This design was run with a modified .lib file in place of the original IHP SG13G2 PDK's. Gate delays, capacitances and power were changed (see the excerpt below), so these are not the results of the original IHP SG13G2. The PDK's .lef, .gds and wire RC files are unchanged.

===== src/rtl/sar_search_pkg.sv =====
// Shared types for the successive-approximation search controller: FSM states,
// comparator flag classes and the flag-to-class mapping used by the decoder.
package sar_search_pkg;

    localparam int SAR_DEFAULT_WIDTH = 4;

    typedef enum logic {
        IDLE,
        TEST
    } sar_state_e;

    typedef enum logic [1:0] {
        CMP_LT,
        CMP_EQ,
        CMP_GT,
        CMP_INVALID
    } cmp_class_e;

    // Exact-match case: X or Z on any flag falls through to CMP_INVALID.
    function automatic cmp_class_e decodeFlags(input logic lt, input logic eq, input logic gt);
        cmp_class_e flagClass;
        case ({lt, eq, gt})
            3'b100:  flagClass = CMP_LT;
            3'b010:  flagClass = CMP_EQ;
            3'b001:  flagClass = CMP_GT;
            default: flagClass = CMP_INVALID;
        endcase
        return flagClass;
    endfunction

endpackage


===== src/rtl/cmp_flag_decoder.sv =====
// Combinational classifier for the comparator's less/equal/greater flags;
// anything other than a clean one-hot pattern is reported as CMP_INVALID.
import sar_search_pkg::*;

module cmp_flag_decoder (
    input  logic       lt_i,
    input  logic       eq_i,
    input  logic       gt_i,
    output cmp_class_e flagClass_o
);

    always_comb begin
        flagClass_o = decodeFlags(lt_i, eq_i, gt_i);
    end

endmodule


===== src/rtl/sar_search_controller.sv =====
// Successive-approximation search controller driving the comparator B operand.
// Define SAR_EARLY_EXIT_EN to finish a search as soon as the comparator reports EQ.
import sar_search_pkg::*;

module sar_search_controller #(
    parameter int WIDTH = SAR_DEFAULT_WIDTH
) (
    input  logic                       Clock_In,
    input  logic                       Reset_In,
    input  logic                       Start_In,
    output logic [WIDTH-1:0]           Trial_Out,
    input  logic                       A_Less_Than_B_In,
    input  logic                       A_Equal_To_B_In,
    input  logic                       A_Greater_Than_B_In,
    output logic                       Busy_Out,
    output logic                       Done_Out,
    output logic [WIDTH-1:0]           Result_Out,
    output logic [$clog2(WIDTH+1)-1:0] Cycles_Out,
    output logic                       Error_Out
);

    localparam int IW = $clog2(WIDTH);
    localparam int CW = $clog2(WIDTH + 1);

    sar_state_e        state_q, state_d;
    logic [WIDTH-1:0]  trial_q, trial_d;
    logic [IW-1:0]     bitIdx_q, bitIdx_d;
    logic [CW-1:0]     evalCount_q, evalCount_d;
    logic [WIDTH-1:0]  result_q, result_d;
    logic [CW-1:0]     cycles_q, cycles_d;
    logic              done_q, done_d;
    logic              error_q, error_d;

    cmp_class_e        flagClass;
    logic [WIDTH-1:0]  nextTrial;
    logic              finishNow;
    logic              abortNow;

    cmp_flag_decoder u_decoder (
        .lt_i        (A_Less_Than_B_In),
        .eq_i        (A_Equal_To_B_In),
        .gt_i        (A_Greater_Than_B_In),
        .flagClass_o (flagClass)
    );

    always_ff @(posedge Clock_In or posedge Reset_In) begin
        if (Reset_In) begin
            state_q     <= IDLE;
            trial_q     <= '0;
            bitIdx_q    <= '0;
            evalCount_q <= '0;
            result_q    <= '0;
            cycles_q    <= '0;
            done_q      <= 1'b0;
            error_q     <= 1'b0;
        end else begin
            state_q     <= state_d;
            trial_q     <= trial_d;
            bitIdx_q    <= bitIdx_d;
            evalCount_q <= evalCount_d;
            result_q    <= result_d;
            cycles_q    <= cycles_d;
            done_q      <= done_d;
            error_q     <= error_d;
        end
    end

    always_comb begin
        state_d     = state_q;
        trial_d     = trial_q;
        bitIdx_d    = bitIdx_q;
        evalCount_d = evalCount_q;
        result_d    = result_q;
        cycles_d    = cycles_q;
        done_d      = 1'b0;
        error_d     = error_q;
        nextTrial   = trial_q;
        finishNow   = 1'b0;
        abortNow    = 1'b0;

        case (state_q)
            IDLE: begin
                trial_d = '0;
                if (Start_In) begin
                    state_d     = TEST;
                    trial_d     = {1'b1, {(WIDTH-1){1'b0}}};
                    bitIdx_d    = IW'(WIDTH - 1);
                    evalCount_d = '0;
                    error_d     = 1'b0;
                end
            end

            TEST: begin
                evalCount_d = evalCount_q + CW'(1);

                // EQ keeps the bit like GT; only the early-exit build stops on it.
                case (flagClass)
                    CMP_LT: nextTrial[bitIdx_q] = 1'b0;
                    CMP_GT: nextTrial = trial_q;
                    CMP_EQ: begin
`ifdef SAR_EARLY_EXIT_EN
                        finishNow = 1'b1;
`else
                        finishNow = 1'b0;
`endif
                    end
                    default: abortNow = 1'b1;
                endcase

                if (abortNow) begin
                    state_d  = IDLE;
                    trial_d  = '0;
                    done_d   = 1'b1;
                    error_d  = 1'b1;
                    result_d = '0;
                    cycles_d = evalCount_q + CW'(1);
                end else if (finishNow || (bitIdx_q == '0)) begin
                    state_d  = IDLE;
                    trial_d  = '0;
                    done_d   = 1'b1;
                    result_d = nextTrial;
                    cycles_d = evalCount_q + CW'(1);
                end else begin
                    nextTrial[bitIdx_q - IW'(1)] = 1'b1;
                    trial_d  = nextTrial;
                    bitIdx_d = bitIdx_q - IW'(1);
                end
            end

            default: begin
                state_d = IDLE;
                trial_d = '0;
            end
        endcase
    end

    assign Trial_Out  = trial_q;
    assign Busy_Out   = (state_q == TEST);
    assign Done_Out   = done_q;
    assign Result_Out = result_q;
    assign Cycles_Out = cycles_q;
    assign Error_Out  = error_q;

endmodule


===== config.mk =====
export PLATFORM = ihp-sg13g2
export DESIGN_NAME = sar_search_controller
export DESIGN_NICKNAME = d
export VERILOG_FILES = /design/src/rtl/sar_search_pkg.sv /design/src/rtl/cmp_flag_decoder.sv /design/src/rtl/sar_search_controller.sv
export SDC_FILE = /design/constraint.sdc
export NUM_CORES = 1
export LEC_CHECK = 0
export BUFFER_PORTS_ARGS = -buffer_cell sg13g2_buf_4
export CORE_AREA = 17 17 80 83
export DETAILED_ROUTE_END_ITERATION = 10
export DIE_AREA = 0 0 97 100
export GPL_TIMING_DRIVEN = 0
export LIB_FILES = /design/modified/sg13g2_stdcell_typ_1p20V_25C.lib
export PLACE_DENSITY_LB_ADDON = 0.25
export SETUP_SLACK_MARGIN = 0.2
export SLEW_MARGIN = 20
export SYNTH_ARGS = -nofsm -noshare
export SYNTH_HDL_FRONTEND = slang
export SYNTH_HIERARCHICAL = 1
export SYNTH_SLANG_ARGS = --single-unit

===== constraint.sdc =====
create_clock -name Clock_In -period 0.8 [get_ports Clock_In]
set_input_delay 0.08 -clock Clock_In [delete_from_list [all_inputs] [get_ports Clock_In]]
set_output_delay 0.08 -clock Clock_In [all_outputs]
set_load 0.01 [all_outputs]

===== ihp-sg13g2_excerpts/config.mk =====
# Some lines of ihp-sg13g2/config.mk
# A value set with ?= is a default, which the design's own settings replace.
export DONT_USE_CELLS += \
sg13g2_lgcp_1 \
sg13g2_sighold \
sg13g2_slgcp_1 \
sg13g2_dfrbp_2
export MIN_ROUTING_LAYER    ?= Metal2
export MAX_ROUTING_LAYER    ?= Metal5

===== ihp-sg13g2_excerpts/tech.lef =====
# Some lines of ihp-sg13g2/lef/sg13g2_tech.lef
LAYER Metal2
  TYPE ROUTING ;
  DIRECTION VERTICAL ;
  PITCH 0.48 ;
  WIDTH 0.20 ;
END Metal2
LAYER Metal3
  TYPE ROUTING ;
  DIRECTION HORIZONTAL ;
  PITCH 0.42 ;
  WIDTH 0.20 ;
END Metal3
LAYER Metal4
  TYPE ROUTING ;
  DIRECTION VERTICAL ;
  PITCH 0.48 ;
  WIDTH 0.20 ;
END Metal4
LAYER Metal5
  TYPE ROUTING ;
  DIRECTION HORIZONTAL ;
  PITCH 0.42 ;
  WIDTH 0.20 ;
END Metal5
# Some lines of ihp-sg13g2/lef/sg13g2_stdcell.lef
SITE CoreSite
  CLASS CORE ;
  SIZE 0.48 BY 3.78 ;
END CoreSite

===== ihp-sg13g2_excerpts/setRC.tcl =====
# Some lines of ihp-sg13g2/setRC.tcl
# kohm/um and pF/um, for estimates until the routed wires are extracted.
set_layer_rc -layer Metal2 -resistance 2.53519E-03 -capacitance 1.69121E-04
set_layer_rc -layer Metal3 -resistance 1.54329E-03 -capacitance 1.82832E-04
set_layer_rc -layer Metal4 -resistance 6.31424E-04 -capacitance 1.66454E-04
set_layer_rc -layer Metal5 -resistance 6.84051E-04 -capacitance 8.57431E-05
set_wire_rc -signal -resistance 2.07259E-03 -capacitance 1.73072E-04
set_wire_rc -clock -resistance 2.48603E-03 -capacitance 1.44812E-04

===== ihp-sg13g2_excerpts/modified/cells.lib =====
/* Modified .lib (not the original IHP SG13G2 values) */
/* An excerpt, not the whole library; the values are the modified ones that the flow read. It holds,
   for a selection of cell families, the type with the most total area after synthesis (run 1). It
   also covers part of the worst setup path after layout (run 1). Some of that path's arcs have
   their delay table, with only the index points near the path's slews and loads. Of an arc's
   conditions, only those that set its delay on the path are kept. The other tables are samples, cut
   to their first index points. Everything else is left out. */
/* /design/modified/sg13g2_stdcell_typ_1p20V_25C.lib (modified) */
library (sg13g2_stdcell_typ_1p20V_25C) {
  delay_model : table_lookup;
  capacitive_load_unit (1,pf);
  leakage_power_unit : "1pW";
  time_unit : "1ns";
  voltage_unit : "1V";
  nom_voltage : 1.2;
  power_lut_template (POWER_7x7ds1) {
    variable_1 : input_transition_time;
    variable_2 : total_output_net_capacitance;
  }
  lu_table_template (TIMING_DELAY_7x7ds1) {
    variable_1 : input_net_transition;
    variable_2 : total_output_net_capacitance;
  }
  power_lut_template (passive_POWER_7x1ds1) {
    variable_1 : input_transition_time;
  }
  cell (sg13g2_a21oi_1) {
    area : 9.072;
    cell_leakage_power : 190.032;
    pin (Y) {
      direction : "output";
      function : "!((A1*A2)+B1)";
      internal_power () {
        related_pin : "B1";
        rise_power (POWER_7x7ds1) {
          index_1 ("0.0186, 0.0966, 0.174");
          index_2 ("0.001, 0.0234, 0.039");
          values ( \
            "0.0024914, 0.00298849, 0.00294263", \
            "0.00242536, 0.00271201, 0.00276537", \
            "0.00259645, 0.00262697, 0.00269307" \
          );
        }
      }
    }
    pin (A1) {
      direction : "input";
      capacitance : 0.00259197;
    }
    pin (A2) {
      direction : "input";
      capacitance : 0.00262256;
    }
    pin (B1) {
      direction : "input";
      capacitance : 0.00247533;
    }
  }
  cell (sg13g2_a21oi_2) {
    area : 14.5152;
    pin (Y) {
      direction : "output";
      function : "!((A1*A2)+B1)";
      timing () {
        related_pin : "A2";
        timing_sense : negative_unate;
        timing_type : combinational;
        cell_rise (TIMING_DELAY_7x7ds1) {
          index_1 ("0.0186, 0.0966");
          index_2 ("0.001, 0.0468");
          values ( \
            "0.0351868, 0.128149", \
            "0.0541985, 0.151011" \
          );
        }
      }
    }
    pin (A1) {
      direction : "input";
      capacitance : 0.00499921;
    }
    pin (A2) {
      direction : "input";
      capacitance : 0.00522904;
    }
    pin (B1) {
      direction : "input";
      capacitance : 0.00485049;
    }
  }
  cell (sg13g2_and2_1) {
    area : 9.072;
    cell_leakage_power : 180.269;
    pin (X) {
      direction : "output";
      function : "(A*B)";
      timing () {
        related_pin : "A";
        timing_sense : positive_unate;
        timing_type : combinational;
        cell_rise (TIMING_DELAY_7x7ds1) {
          index_1 ("0.0186, 0.0966");
          index_2 ("0.001, 0.0234");
          values ( \
            "0.0344747, 0.0702426", \
            "0.0512133, 0.0874874" \
          );
        }
      }
    }
    pin (A) {
      direction : "input";
      capacitance : 0.00249171;
    }
    pin (B) {
      direction : "input";
      capacitance : 0.0024854;
    }
  }
  cell (sg13g2_buf_1) {
    area : 7.2576;
    cell_leakage_power : 119.142;
    pin (X) {
      direction : "output";
      function : "A";
    }
    pin (A) {
      direction : "input";
      capacitance : 0.00196915;
    }
  }
  cell (sg13g2_buf_4) {
    area : 14.5152;
    pin (X) {
      direction : "output";
      function : "A";
      timing () {
        related_pin : "A";
        timing_sense : positive_unate;
        timing_type : combinational;
        cell_fall (TIMING_DELAY_7x7ds1) {
          index_1 ("0.0186, 0.0966, 0.174");
          index_2 ("0.001, 0.0936, 0.156");
          values ( \
            "0.0330956, 0.0671224, 0.0858913", \
            "0.0529179, 0.0874792, 0.106331", \
            "0.0659983, 0.101665, 0.1205" \
          );
        }
      }
    }
    pin (A) {
      direction : "input";
      capacitance : 0.00322087;
    }
  }
  cell (sg13g2_dfrbpq_1) {
    area : 48.9888;
    cell_leakage_power : 878.088;
    pin (Q) {
      direction : "output";
      function : "IQ";
      timing () {
        related_pin : "CLK";
        timing_sense : non_unate;
        timing_type : rising_edge;
        cell_rise (TIMING_DELAY_7x7ds1) {
          index_1 ("0.0186, 0.0966");
          index_2 ("0.001, 0.0234, 0.039");
          values ( \
            "0.114108, 0.161736, 0.193357", \
            "0.141535, 0.189582, 0.221288" \
          );
        }
      }
    }
    pin (CLK) {
      direction : "input";
      capacitance : 0.00268659;
      internal_power () {
        rise_power (passive_POWER_7x1ds1) {
          index_1 ("0.0186, 0.0966, 0.174");
          values ( \
            "0.0115991, 0.0111935, 0.0112212" \
          );
        }
      }
    }
    pin (D) {
      direction : "input";
      capacitance : 0.00137703;
    }
    pin (RESET_B) {
      direction : "input";
      capacitance : 0.00493406;
    }
    ff (IQ,IQN) {
      clear : "RESET_B'";
      clocked_on : "CLK";
      next_state : "D";
    }
  }
  cell (sg13g2_inv_1) {
    area : 5.4432;
    cell_leakage_power : 78.124;
    pin (Y) {
      direction : "output";
      function : "!(A)";
      timing () {
        related_pin : "A";
        timing_sense : negative_unate;
        timing_type : combinational;
        cell_rise (TIMING_DELAY_7x7ds1) {
          index_1 ("0.0186, 0.0966");
          index_2 ("0.001, 0.0234, 0.039");
          values ( \
            "0.0115162, 0.0475423, 0.0717567", \
            "0.0223067, 0.0713322, 0.0965115" \
          );
        }
      }
    }
    pin (A) {
      direction : "input";
      capacitance : 0.00223661;
    }
  }
  cell (sg13g2_mux2_1) {
    area : 18.144;
    cell_leakage_power : 236.485;
    pin (X) {
      direction : "output";
      function : "(!S*A0)+(S*A1)";
      timing () {
        related_pin : "S";
        timing_sense : negative_unate;
        timing_type : combinational;
        when : "(A0 * !A1)";
        cell_fall (TIMING_DELAY_7x7ds1) {
          index_1 ("0.0966, 0.174");
          index_2 ("0.001, 0.0234, 0.039");
          values ( \
            "0.127274, 0.176118, 0.202942", \
            "0.143017, 0.191773, 0.218708" \
          );
        }
      }
    }
    pin (A0) {
      direction : "input";
      capacitance : 0.00216883;
    }
    pin (A1) {
      direction : "input";
      capacitance : 0.00225;
    }
    pin (S) {
      direction : "input";
      capacitance : 0.00393924;
    }
  }
  cell (sg13g2_nand2_1) {
    area : 7.2576;
    cell_leakage_power : 67.4338;
    pin (Y) {
      direction : "output";
      function : "!(A*B)";
    }
    pin (A) {
      direction : "input";
      capacitance : 0.00256848;
    }
    pin (B) {
      direction : "input";
      capacitance : 0.00265053;
    }
  }
  cell (sg13g2_nand2_2) {
    area : 10.8864;
    pin (Y) {
      direction : "output";
      function : "!(A*B)";
      timing () {
        related_pin : "B";
        timing_sense : negative_unate;
        timing_type : combinational;
        cell_fall (TIMING_DELAY_7x7ds1) {
          index_1 ("0.0186, 0.0966, 0.174");
          index_2 ("0.001, 0.0468");
          values ( \
            "0.0204593, 0.0812428", \
            "0.0349869, 0.103793", \
            "0.043143, 0.123039" \
          );
        }
      }
    }
    pin (A) {
      direction : "input";
      capacitance : 0.00497654;
    }
    pin (B) {
      direction : "input";
      capacitance : 0.00508469;
    }
  }
  cell (sg13g2_nand2b_1) {
    area : 9.072;
    pin (Y) {
      direction : "output";
      function : "!(!A_N*B)";
      timing () {
        related_pin : "B";
        timing_sense : negative_unate;
        timing_type : combinational;
        cell_rise (TIMING_DELAY_7x7ds1) {
          index_1 ("0.0186, 0.0966, 0.174");
          index_2 ("0.001, 0.0234");
          values ( \
            "0.0159556, 0.0551972", \
            "0.0319269, 0.0816351", \
            "0.0403657, 0.102772" \
          );
        }
      }
    }
    pin (A_N) {
      direction : "input";
      capacitance : 0.00199554;
    }
    pin (B) {
      direction : "input";
      capacitance : 0.00269258;
    }
  }
  cell (sg13g2_nor3_1) {
    area : 9.072;
    cell_leakage_power : 99.8383;
    pin (Y) {
      direction : "output";
      function : "!(A+B+C)";
      timing () {
        related_pin : "A";
        timing_sense : negative_unate;
        timing_type : combinational;
        cell_rise (TIMING_DELAY_7x7ds1) {
          index_1 ("0.0186, 0.0966");
          index_2 ("0.001, 0.0234, 0.039");
          values ( \
            "0.0399186, 0.143313, 0.214314", \
            "0.0532168, 0.157552, 0.228775" \
          );
        }
      }
    }
    pin (A) {
      direction : "input";
      capacitance : 0.00295076;
    }
    pin (B) {
      direction : "input";
      capacitance : 0.00296181;
    }
    pin (C) {
      direction : "input";
      capacitance : 0.00284078;
    }
  }
  cell (sg13g2_o21ai_1) {
    area : 9.072;
    cell_leakage_power : 183.628;
    pin (Y) {
      direction : "output";
      function : "!((A1+A2)*B1)";
      timing () {
        related_pin : "A1";
        timing_sense : negative_unate;
        timing_type : combinational;
        cell_rise (TIMING_DELAY_7x7ds1) {
          index_1 ("0.0186, 0.0966, 0.174");
          index_2 ("0.001, 0.0234");
          values ( \
            "0.0461206, 0.154303", \
            "0.0657903, 0.176662", \
            "0.07858, 0.195798" \
          );
        }
      }
      internal_power () {
        related_pin : "B1";
        rise_power (POWER_7x7ds1) {
          index_1 ("0.0186, 0.0966, 0.174");
          index_2 ("0.001, 0.0234");
          values ( \
            "0.00245112, 0.00319442", \
            "0.00222914, 0.00285281", \
            "0.00244375, 0.00264344" \
          );
        }
      }
    }
    pin (A1) {
      direction : "input";
      capacitance : 0.00340527;
    }
    pin (A2) {
      direction : "input";
      capacitance : 0.00337401;
    }
    pin (B1) {
      direction : "input";
      capacitance : 0.00324173;
    }
  }
  cell (sg13g2_or2_1) {
    area : 9.072;
    cell_leakage_power : 150.512;
    pin (X) {
      direction : "output";
      function : "(A+B)";
      timing () {
        related_pin : "A";
        timing_sense : positive_unate;
        timing_type : combinational;
        cell_rise (TIMING_DELAY_7x7ds1) {
          index_1 ("0.0186, 0.0966");
          index_2 ("0.001, 0.0234, 0.039");
          values ( \
            "0.0343837, 0.074628, 0.101122", \
            "0.0570535, 0.0976171, 0.124144" \
          );
        }
      }
    }
    pin (A) {
      direction : "input";
      capacitance : 0.00185156;
    }
    pin (B) {
      direction : "input";
      capacitance : 0.00172284;
    }
  }
  cell (sg13g2_xor2_1) {
    area : 14.5152;
    cell_leakage_power : 236.566;
    pin (X) {
      direction : "output";
      function : "(A^B)";
      timing () {
        related_pin : "A";
        timing_sense : positive_unate;
        timing_type : combinational;
        when : "!B";
        cell_fall (TIMING_DELAY_7x7ds1) {
          index_1 ("0.0186, 0.0966");
          index_2 ("0.001, 0.0234, 0.039");
          values ( \
            "0.0771381, 0.131287, 0.162452", \
            "0.102592, 0.157634, 0.188953" \
          );
        }
      }
    }
    pin (A) {
      direction : "input";
      capacitance : 0.00413659;
    }
    pin (B) {
      direction : "input";
      capacitance : 0.00369764;
    }
  }
}

The following results are with the modified .lib, not the original.
The excerpt's cells in the synthesized netlist (run 1) --
Cells by type:
- dfrbpq_1 | number 19, total area 930.8 sq um
- o21ai_1 | number 10, total area 90.7 sq um
- a21oi_1 | number 6, total area 54.4 sq um
- mux2_1 | number 3, total area 54.4 sq um
- nand2_1 | number 6, total area 43.5 sq um
- xor2_1 | number 3, total area 43.5 sq um
- inv_1 | number 7, total area 38.1 sq um
- nand2b_1 | number 4, total area 36.3 sq um
- nor3_1 | number 3, total area 27.2 sq um
- or2_1 | number 3, total area 27.2 sq um
- buf_1 | number 3, total area 21.8 sq um
- a21oi_2 | number 1, total area 14.5 sq um
- nand2_2 | number 1, total area 10.9 sq um
- and2_1 | number 1, total area 9.1 sq um
- other types (7) | number 16, total area 159.6 sq um
- all cells | number 86, total area 1562.1 sq um

Slew, load and delay along the final worst setup path (run 1) --
With extracted wires. A load is pins plus wire; the timer also models wire resistance, so a delay can differ from the table's value at that load.
Start of the path: path kind in2reg, input arrival 0.0800 ns
Arc by arc:
- buf_4 | arc A to X, transitions fall to fall, input wire delay 0.0000 ns, slew at the input 0.0001 ns, fanout 2, load 0.0092 pF, cell delay 0.0314 ns
- xor2_1 | arc A to X, transitions fall to fall, input wire delay 0.0000 ns, slew at the input 0.0114 ns, fanout 1, load 0.0032 pF, cell delay 0.0801 ns
- nand2b_1 | arc B to Y, transitions fall to rise, input wire delay 0.0000 ns, slew at the input 0.0340 ns, fanout 3, load 0.0112 pF, cell delay 0.0380 ns
- nand2_2 | arc B to Y, transitions rise to fall, input wire delay 0.0001 ns, slew at the input 0.0366 ns, fanout 7, load 0.0359 pF, cell delay 0.0711 ns
- a21oi_2 | arc A2 to Y, transitions fall to rise, input wire delay 0.0005 ns, slew at the input 0.0715 ns, fanout 8, load 0.0387 pF, cell delay 0.1265 ns
- mux2_1 | arc S to X, transitions rise to fall, input wire delay 0.0006 ns, slew at the input 0.1251 ns, fanout 1, load 0.0030 pF, cell delay 0.1374 ns
At the end point: arrival 0.5657 ns, data required time 0.8085 ns, slack 0.2428 ns

The following results are with the modified .lib, not the original.
==> reports/results.txt, run 1 <==
Status = finished clean
Final design utilization = 51.5%
Post-synth top area cell = dfrbpq_1
Via count = 669
H-tree depth = 2
Root buffer cell = buf_2
Worst-path cell chain = buf_4, xor2_1, nand2b_1, nand2_2, a21oi_2, mux2_1
Register bit total from synthesis = 19
ANT cells = 0
First-pass GRT wire length = 4320 um
Storage cell area = 931 um^2
Post-CTS Hold Buffers = 0
Worst Reg-to-Reg Cells = 3
Worst r2r src = bitIdx_q[0]$_DFFE_PP0P_
Hold Path Class = input port to flip-flop
Die H = 100 um
Setup crit end kind = flip-flop
WL Metal3 = 1180 um
Slew Viols, Final = 0
Routability Congestion = 0.458
Grt total ovfl = 0
Critical path's slowest cell = mux2_1
Worst-margin pin slew = 0.125 ns
Top Ports = 20
Final nets = 124
Placeable core region = 3770 um^2
Area Growth Syn to Fin = 24.5%
VDD IR-drop max = 6.68 mV
Arrival time worst endpoint = 0.57 ns
Max-fanout violation count = 0
Largest net degree at the start of global routing = 9
TritonCTS Sinks = 19
Post-synth top area share = 59.6%
Fin crit period = 0.557 ns
Hold Startpoint = Start_In
Worst-path clk slew = 0.03 ns
Yosys warnings = 4
Total negative slack = 0 ns
Hold worst-path end = evalCount_q[1]$_DFFE_PP0P_
Post-synth cell types = 21
Post-Syn Nets = 92
Top post-synthesis cells by area = dfrbpq_1 60%, o21ai_1 5.8%, a21oi_1 3.5%
Die width = 97 um
Drc violations = 0
Worst Path Class, Setup = input port to flip-flop
Via density per instance = 5.72
DR WL Metal4 = 25 um
Clk_skew = 0.00377 ns
Pwr dens = 1530 nW/um^2
Multi-input gate area = 575 um^2
Clk buf depth = 2
Initial Utilization = 41.4%
Syn Std Cell Area = 1560 um^2
IO buf count = 19
Filler instances = 210
Synthesized netlist cell count = 86
Avg Inst Size Synth = 18.2 um^2
GRT Total Usage = 4.39%
Critical path launch point type = input port
Final hold vios = 0
Leak = 149 nW
Crit-path max cell delay = 0.14 ns
CTS resizes = 0
Final Cycle Share = 69.7%
Post-CTS Setup Bufs = 0
Required @ worst endpoint = 0.81 ns
Unrepaired setup endpoints after global routing = no
Via count of the first global-routing pass = 734
Top Metal Used = Metal4
Fmax = 1.79 GHz
Total CTS buffers = 5
Number of core rows = 16
TritonCTS clock tree = done
Register-to-register setup slack = 0.26 ns
DRT antenna net count = 0
Critical R2R Capture = Cycles_Out[2]$_DFFE_PP0P_
Detailed Place HPWL = 2080 um
Most used DFF post-synth = dfrbpq_1
Final setup violation count = 0
Routed WL = 2720 um
DR pass1 iterations = 4
Crit path max fanout = 8
Clock latency on the worst-skew pair = 0.09 ns
First DRT Iteration DRCs = 77
Wire length on Metal2 = 1510 um
Post-synthesis sequential area ratio = 59.6%
Share of layout cells above drive strength 1 = 23.9%
Initial antenna violation count = 0
Max cap viols = 0
WHS Path Cells = 2
DR WL/cell = 23.2 um
Rel. slew slack = 95.0%
Tap Cells = 0
Die area = 9700 um^2
-- stage by stage --
| step | setup slack [ns] | area [um^2] | instances | hold WS [ns] | total power, mW |
|---|---|---|---|---|---|
| global placement | 0.158 | 1840 | 105 | 0.185 | 2.48 |
| detailed placement | 0.142 | 1880 | 111 | 0.193 | 2.53 |
| CTS | 0.247 | 1940 | 117 | 0.0901 | 3.01 |
| global route | 0.211 | 1950 | 117 | 0.0855 | 3.13 |
| floorplan | 0.253 | 1560 | 86 | 0.135 | 2.15 |
| finish | 0.243 | 1950 | 117 | 0.0910 | 2.98 |
-- metal layers --
metal | up-vias | track usage, %
Metal5 | - | 0
Metal4 | 0 | 0
Metal3 | 7 | 6.80
Metal2 | 293 | 11.5
Metal1 | 369 | -
-- where the power goes --
| group | internal [mW] | switching (mW) |
|---|---|---|
| clock network | 0.269 | 0.203 |
| logic | 0.478 | 0.276 |
| registers | 1.67 | 0.0922 |
| total | 2.41 | 0.571 |
-- Yosys cell counts, types with 3 or more instances --
cell type and number:
a21oi_1 6, nand2b_1 4, mux2_1 3, nor2_1 3, nand3_1 3, buf_1 3
or2_1 3, nand2_1 6, inv_1 7, nand4_1 4, o21ai_1 10, nor3_1 3
xor2_1 3, dfrbpq_1 19
-- worst max-delay path by stage --
stage / start / endpoint / slack, ns / depth (start not counted)
2_1_floorplan: A_Less_Than_B_In / Cycles_Out[1]$_DFFE_PP0P_ / 0.25 / 5
6_report: A_Less_Than_B_In / Cycles_Out[2]$_DFFE_PP0P_ / 0.24 / 6
5_1_grt: A_Less_Than_B_In / Cycles_Out[0]$_DFFE_PP0P_ / 0.21 / 6
4_1_cts: A_Less_Than_B_In / Cycles_Out[2]$_DFFE_PP0P_ / 0.25 / 6
3_3_place_gp: A_Less_Than_B_In / Cycles_Out[2]$_DFFE_PP0P_ / 0.16 / 6
3_5_place_dp: A_Less_Than_B_In / Cycles_Out[2]$_DFFE_PP0P_ / 0.14 / 6
-- cell usage in the layout (no fill, tap or decap) --
cell type / count
a21o_1: 1
a21oi_1: 6
a21oi_2: 1
a22oi_1: 2
and2_1: 1
buf_1: 9
buf_2: 5
buf_4: 20
dfrbpq_1: 19
inv_1: 7
mux2_1: 3
nand2_1: 5
nand2_2: 2
nand2b_1: 4
nand3_1: 3
nand4_1: 4
nor2_1: 3
nor2b_1: 2
nor3_1: 3
o21ai_1: 10
or2_1: 3
xnor2_1: 1
xor2_1: 3
-- state kept, by name (all words and copies together), names as in the netlist --
name         cells
Result_Out       4
Error_Out        1
Done_Out         1
Cycles_Out       3
Busy_Out         1
bitIdx_q         2
evalCount_q      3
Trial_Out        4
-- worst max-delay path, delay by kind of cell --
family          cells  cell delay [ns]
compound gates      1             0.13
xor+xnor            1             0.08
buf+inv             1             0.03
mux                 1             0.14
simple gates        2             0.11
-- layout make-up --
| type | count | area share, % |
|---|---|---|
| buffer | 3 | 1.12 |
| multi-input combinational | 57 | 29.6 |
| sequential | 19 | 47.9 |
| timing repair buffer | 25 | 16.4 |
| clock buffer | 6 | 3.08 |
| inverter | 7 | 1.96 |
-- logic make-up (layout without fill, tap and decap cells) --
kind of cell / Yosys count / count (layout) / share of synthesized area [%]
DFF: 19 / 19 / 59.6
AOI/OAI and AO/OA: 20 / 20 / 12.4
buffers and inverters: 10 / 41 / 3.83
and+or+nand+nor: 30 / 30 / 17.0
xor gates and xnor gates: 4 / 4 / 3.72
muxes: 3 / 3 / 3.48
Power figures use the tool's default switching activity.
==> inputs of run 2 (changes only) <==
ABC_AREA = 1   (was unset)
The following results are with the modified .lib, not the original.
==> run 2 against run 1 <==
Maximum frequency increased by 23%; critical path depth unchanged; synthesized area increased by 7.2%; cell area increased by 4.5%; first-iteration DRC count decreased by 62%; synthesized cell count increased by 29%; die area unchanged; wire length decreased by 5.0%; sequential power increased by 8%; critical endpoint is now Result_Out[2]$_DFFE_PP0P_; highest routed layer unchanged.
==> reports/results.txt, run 2 <==
Status = finished clean (unchanged)
VDD IR-drop max = 9.68 mV (was 6.68 mV)
Worst r2r src = bitIdx_q[1]$_DFFE_PP0P_ (was bitIdx_q[0]$_DFFE_PP0P_)
Routability Congestion = 0.454 (was 0.458)
Total negative slack = 0 ns (unchanged)
Most frequent cells in the layout = 22 x nor2_1, 21 x nand2_1, 20 x buf_4 (was 20 x buf_4, 19 x dfrbpq_1, 10 x o21ai_1)
Clk_skew = 0.00249 ns (was 0.00377 ns)
Rel. slew slack = 95.1% (was 95.0%)
Post-synth cell types = 15 (was 21)
Register-to-register setup slack = 0.35 ns (was 0.26 ns)
Max cap viols = 0 (unchanged)
Final setup violation count = 0 (unchanged)
CTS resizes = 0 (unchanged)
Total CTS buffers = 5 (unchanged)
Critical path launch point type = flip-flop (was input port)
GRT Total Usage = 4.26% (was 4.39%)
Via density per instance = 5.32 (was 5.72)
Crit path max fanout = 8 (unchanged)
Post-CTS Hold Buffers = 0 (unchanged)
Leak = 140 nW (was 149 nW)
Initial Utilization = 44.4% (was 41.4%)
Fmax = 2.21 GHz (was 1.79 GHz)
Hold Path Class = input port to flip-flop (unchanged)
Arrival time worst endpoint = 0.46 ns (was 0.57 ns)
Area Growth Syn to Fin = 21.3% (was 24.5%)
Yosys warnings = 4 (unchanged)
Avg Inst Size Synth = 15.1 um^2 (was 18.2 um^2)
Placeable core region = 3770 um^2 (unchanged)
Post-synth top cells = 22 x nor2_1, 21 x nand2_1, 19 x dfrbpq_1 (was 19 x dfrbpq_1, 10 x o21ai_1, 7 x inv_1)
Max-fanout violation count = 0 (unchanged)
Post-synth top area share = 55.6% (was 59.6%)
First DRT Iteration DRCs = 29 (was 77)
DR pass1 iterations = 4 (unchanged)
Slew Viols, Final = 0 (unchanged)
Pwr dens = 1590 nW/um^2 (was 1530 nW/um^2)
Die area = 9700 um^2 (unchanged)
Unrepaired setup endpoints after global routing = no (unchanged)
Critical R2R Capture = Result_Out[2]$_DFFE_PP0P_ (was Cycles_Out[2]$_DFFE_PP0P_)
Worst-path clk slew = 0.03 ns (about the same)
Final design utilization = 53.8% (was 51.5%)
Hold Startpoint = Start_In (unchanged)
Required @ worst endpoint = 0.81 ns (about the same)
Hold worst-path end = evalCount_q[1]$_DFFE_PP0P_ (unchanged)
Fin crit period = 0.452 ns (was 0.557 ns)
Top post-synthesis cells by area = dfrbpq_1 56%, nor2_1 9.5%, nand2_1 9.1% (was dfrbpq_1 60%, o21ai_1 5.8%, a21oi_1 3.5%)
DR WL Metal4 = 1 um (was 25 um)
DRT antenna net count = 0 (unchanged)
Final Cycle Share = 56.5% (was 69.7%)
Number of core rows = 16 (unchanged)
Most used DFF post-synth = dfrbpq_1 (unchanged)
Largest net degree at the start of global routing = 9 (unchanged)
Root buffer cell = buf_2 (unchanged)
Grt total ovfl = 0 (unchanged)
Initial antenna violation count = 0 (unchanged)
Filler instances = 211 (was 210)
Worst Path Class, Setup = flip-flop to flip-flop (was input port to flip-flop)
Design area = 2030 um^2 (was 1950 um^2)
Commonest non-fill, non-tap cell in the layout = nor2_1 (was buf_4)
TritonCTS clock tree = done (unchanged)
WL Metal3 = 1260 um (was 1180 um)
Setup crit end kind = flip-flop (unchanged)
Clk buf depth = 2 (unchanged)
Share of layout cells above drive strength 1 = 30.9% (was 23.9%)
Syn Std Cell Area = 1670 um^2 (was 1560 um^2)
Clock latency on the worst-skew pair = 0.09 ns (about the same)
Final hold vios = 0 (unchanged)
TritonCTS Sinks = 19 (unchanged)
Post-synthesis sequential area ratio = 55.6% (was 59.6%)
Post-synth top area cell = dfrbpq_1 (unchanged)
Via count = 739 (was 669)
Top Ports = 20 (unchanged)
Final nets = 146 (was 124)
Drc violations = 0 (unchanged)
Die H = 100 um (unchanged)
Tap Cells = 0 (unchanged)
Wire length on Metal2 = 1320 um (was 1510 um)
H-tree depth = 2 (unchanged)
Routed WL = 2580 um (was 2720 um)
Register bit total from synthesis = 19 (unchanged)
First-pass GRT wire length = 4350 um (was 4320 um)
Detailed Place HPWL = 2020 um (was 2080 um)
Synthesized netlist cell count = 111 (was 86)
Most frequent cell after synthesis = nor2_1 (was dfrbpq_1)
Post-Syn Nets = 117 (was 92)
Placed cell areas = 1970 um^2 (was 1880 um^2)
DR WL/cell = 18.6 um (was 23.2 um)
Post-CTS Setup Bufs = 0 (unchanged)
WHS Path Cells = 4 (was 2)
Via count of the first global-routing pass = 750 (was 734)
Die width = 97 um (unchanged)
Worst Reg-to-Reg Cells = 6 (was 3)
IO buf count = 19 (unchanged)
ANT cells = 0 (unchanged)
Worst-margin pin slew = 0.123 ns (was 0.125 ns)
==> run 2: area by class of cell <==
cell class / instances / area (um^2) / share of cell area (%)
sequential: 19 / 931 / 45.8
multi-input combinational: 76 / 635 / 31.2
timing repair buffer: 22 / 298 / 14.6
inverter: 16 / 109 / 5.36
clock buffer: 6 / 59.9 / 2.95
==> run 2: per-layer routing <==
| metal | GRT usage [%] | part of all wire [%] | vias up |
|---|---|---|---|
| Metal3 | 7.14 | 49 | 2 |
| Metal2 | 10.3 | 51 | 328 |
| Metal5 | 0 | 0 | - |
| Metal4 | 0 | 0.039 | 0 |
| Metal1 | - | - | 409 |
==> run 2: kinds of logic (layout without fill, tap and decap cells) <==
| logic type | after synthesis | in the layout | share of synthesized area [%] |
|---|---|---|---|
| DFF | 19 | 19 | 55.6 |
| AOI/OAI and AO/OA | 6 | 6 | 3.25 |
| and+or+nand+nor | 70 | 70 | 34.7 |
| buffers and inverters | 16 | 44 | 6.50 |
==> run 2: critical path, stage by stage, from the launching register on <==
cell	delay, ns
dfrbpq_1	0.18
nor2_2	0.03
inv_4	0.01
nor2_2	0.01
nor2_2	0.07
nand2_1	0.04
nand2_1	0.02
==> run 2: where the power goes <==
| part | switching (mW) | internal [mW] |
|---|---|---|
| Combinational | 0.339 | 0.519 |
| Clock | 0.206 | 0.269 |
| Sequential | 0.147 | 1.75 |
| Total | 0.692 | 2.54 |
==> run 2: stage by stage <==
step / setup slack [ns] / power (mW) / cells / hold slack, ns
finish: 0.348 / 3.23 / 139 / 0.111
global route: 0.303 / 3.40 / 139 / 0.113
CTS: 0.344 / 3.25 / 139 / 0.112
detailed placement: 0.309 / 2.78 / 133 / 0.187
global placement: 0.311 / 2.76 / 130 / 0.185
floorplan: 0.390 / 2.35 / 111 / 0.159
==> run 2: worst max path at each step <==
stage                                 start                         to  slack, ns  depth (start not counted)
detailed placement         A_Less_Than_B_In  Cycles_Out[2]$_DFFE_PP0P_       0.31                         10
finish              bitIdx_q[1]$_DFFE_PP0P_  Result_Out[2]$_DFFE_PP0P_       0.35                          6
CTS                      Busy_Out$_DFF_PP0_  Cycles_Out[1]$_DFFE_PP0P_       0.34                          6
global placement           A_Less_Than_B_In  Cycles_Out[2]$_DFFE_PP0P_       0.31                         10
floorplan                Busy_Out$_DFF_PP0_  Result_Out[3]$_DFFE_PP0P_       0.39                          4
global route             Busy_Out$_DFF_PP0_  Result_Out[2]$_DFFE_PP0P_       0.30                          5
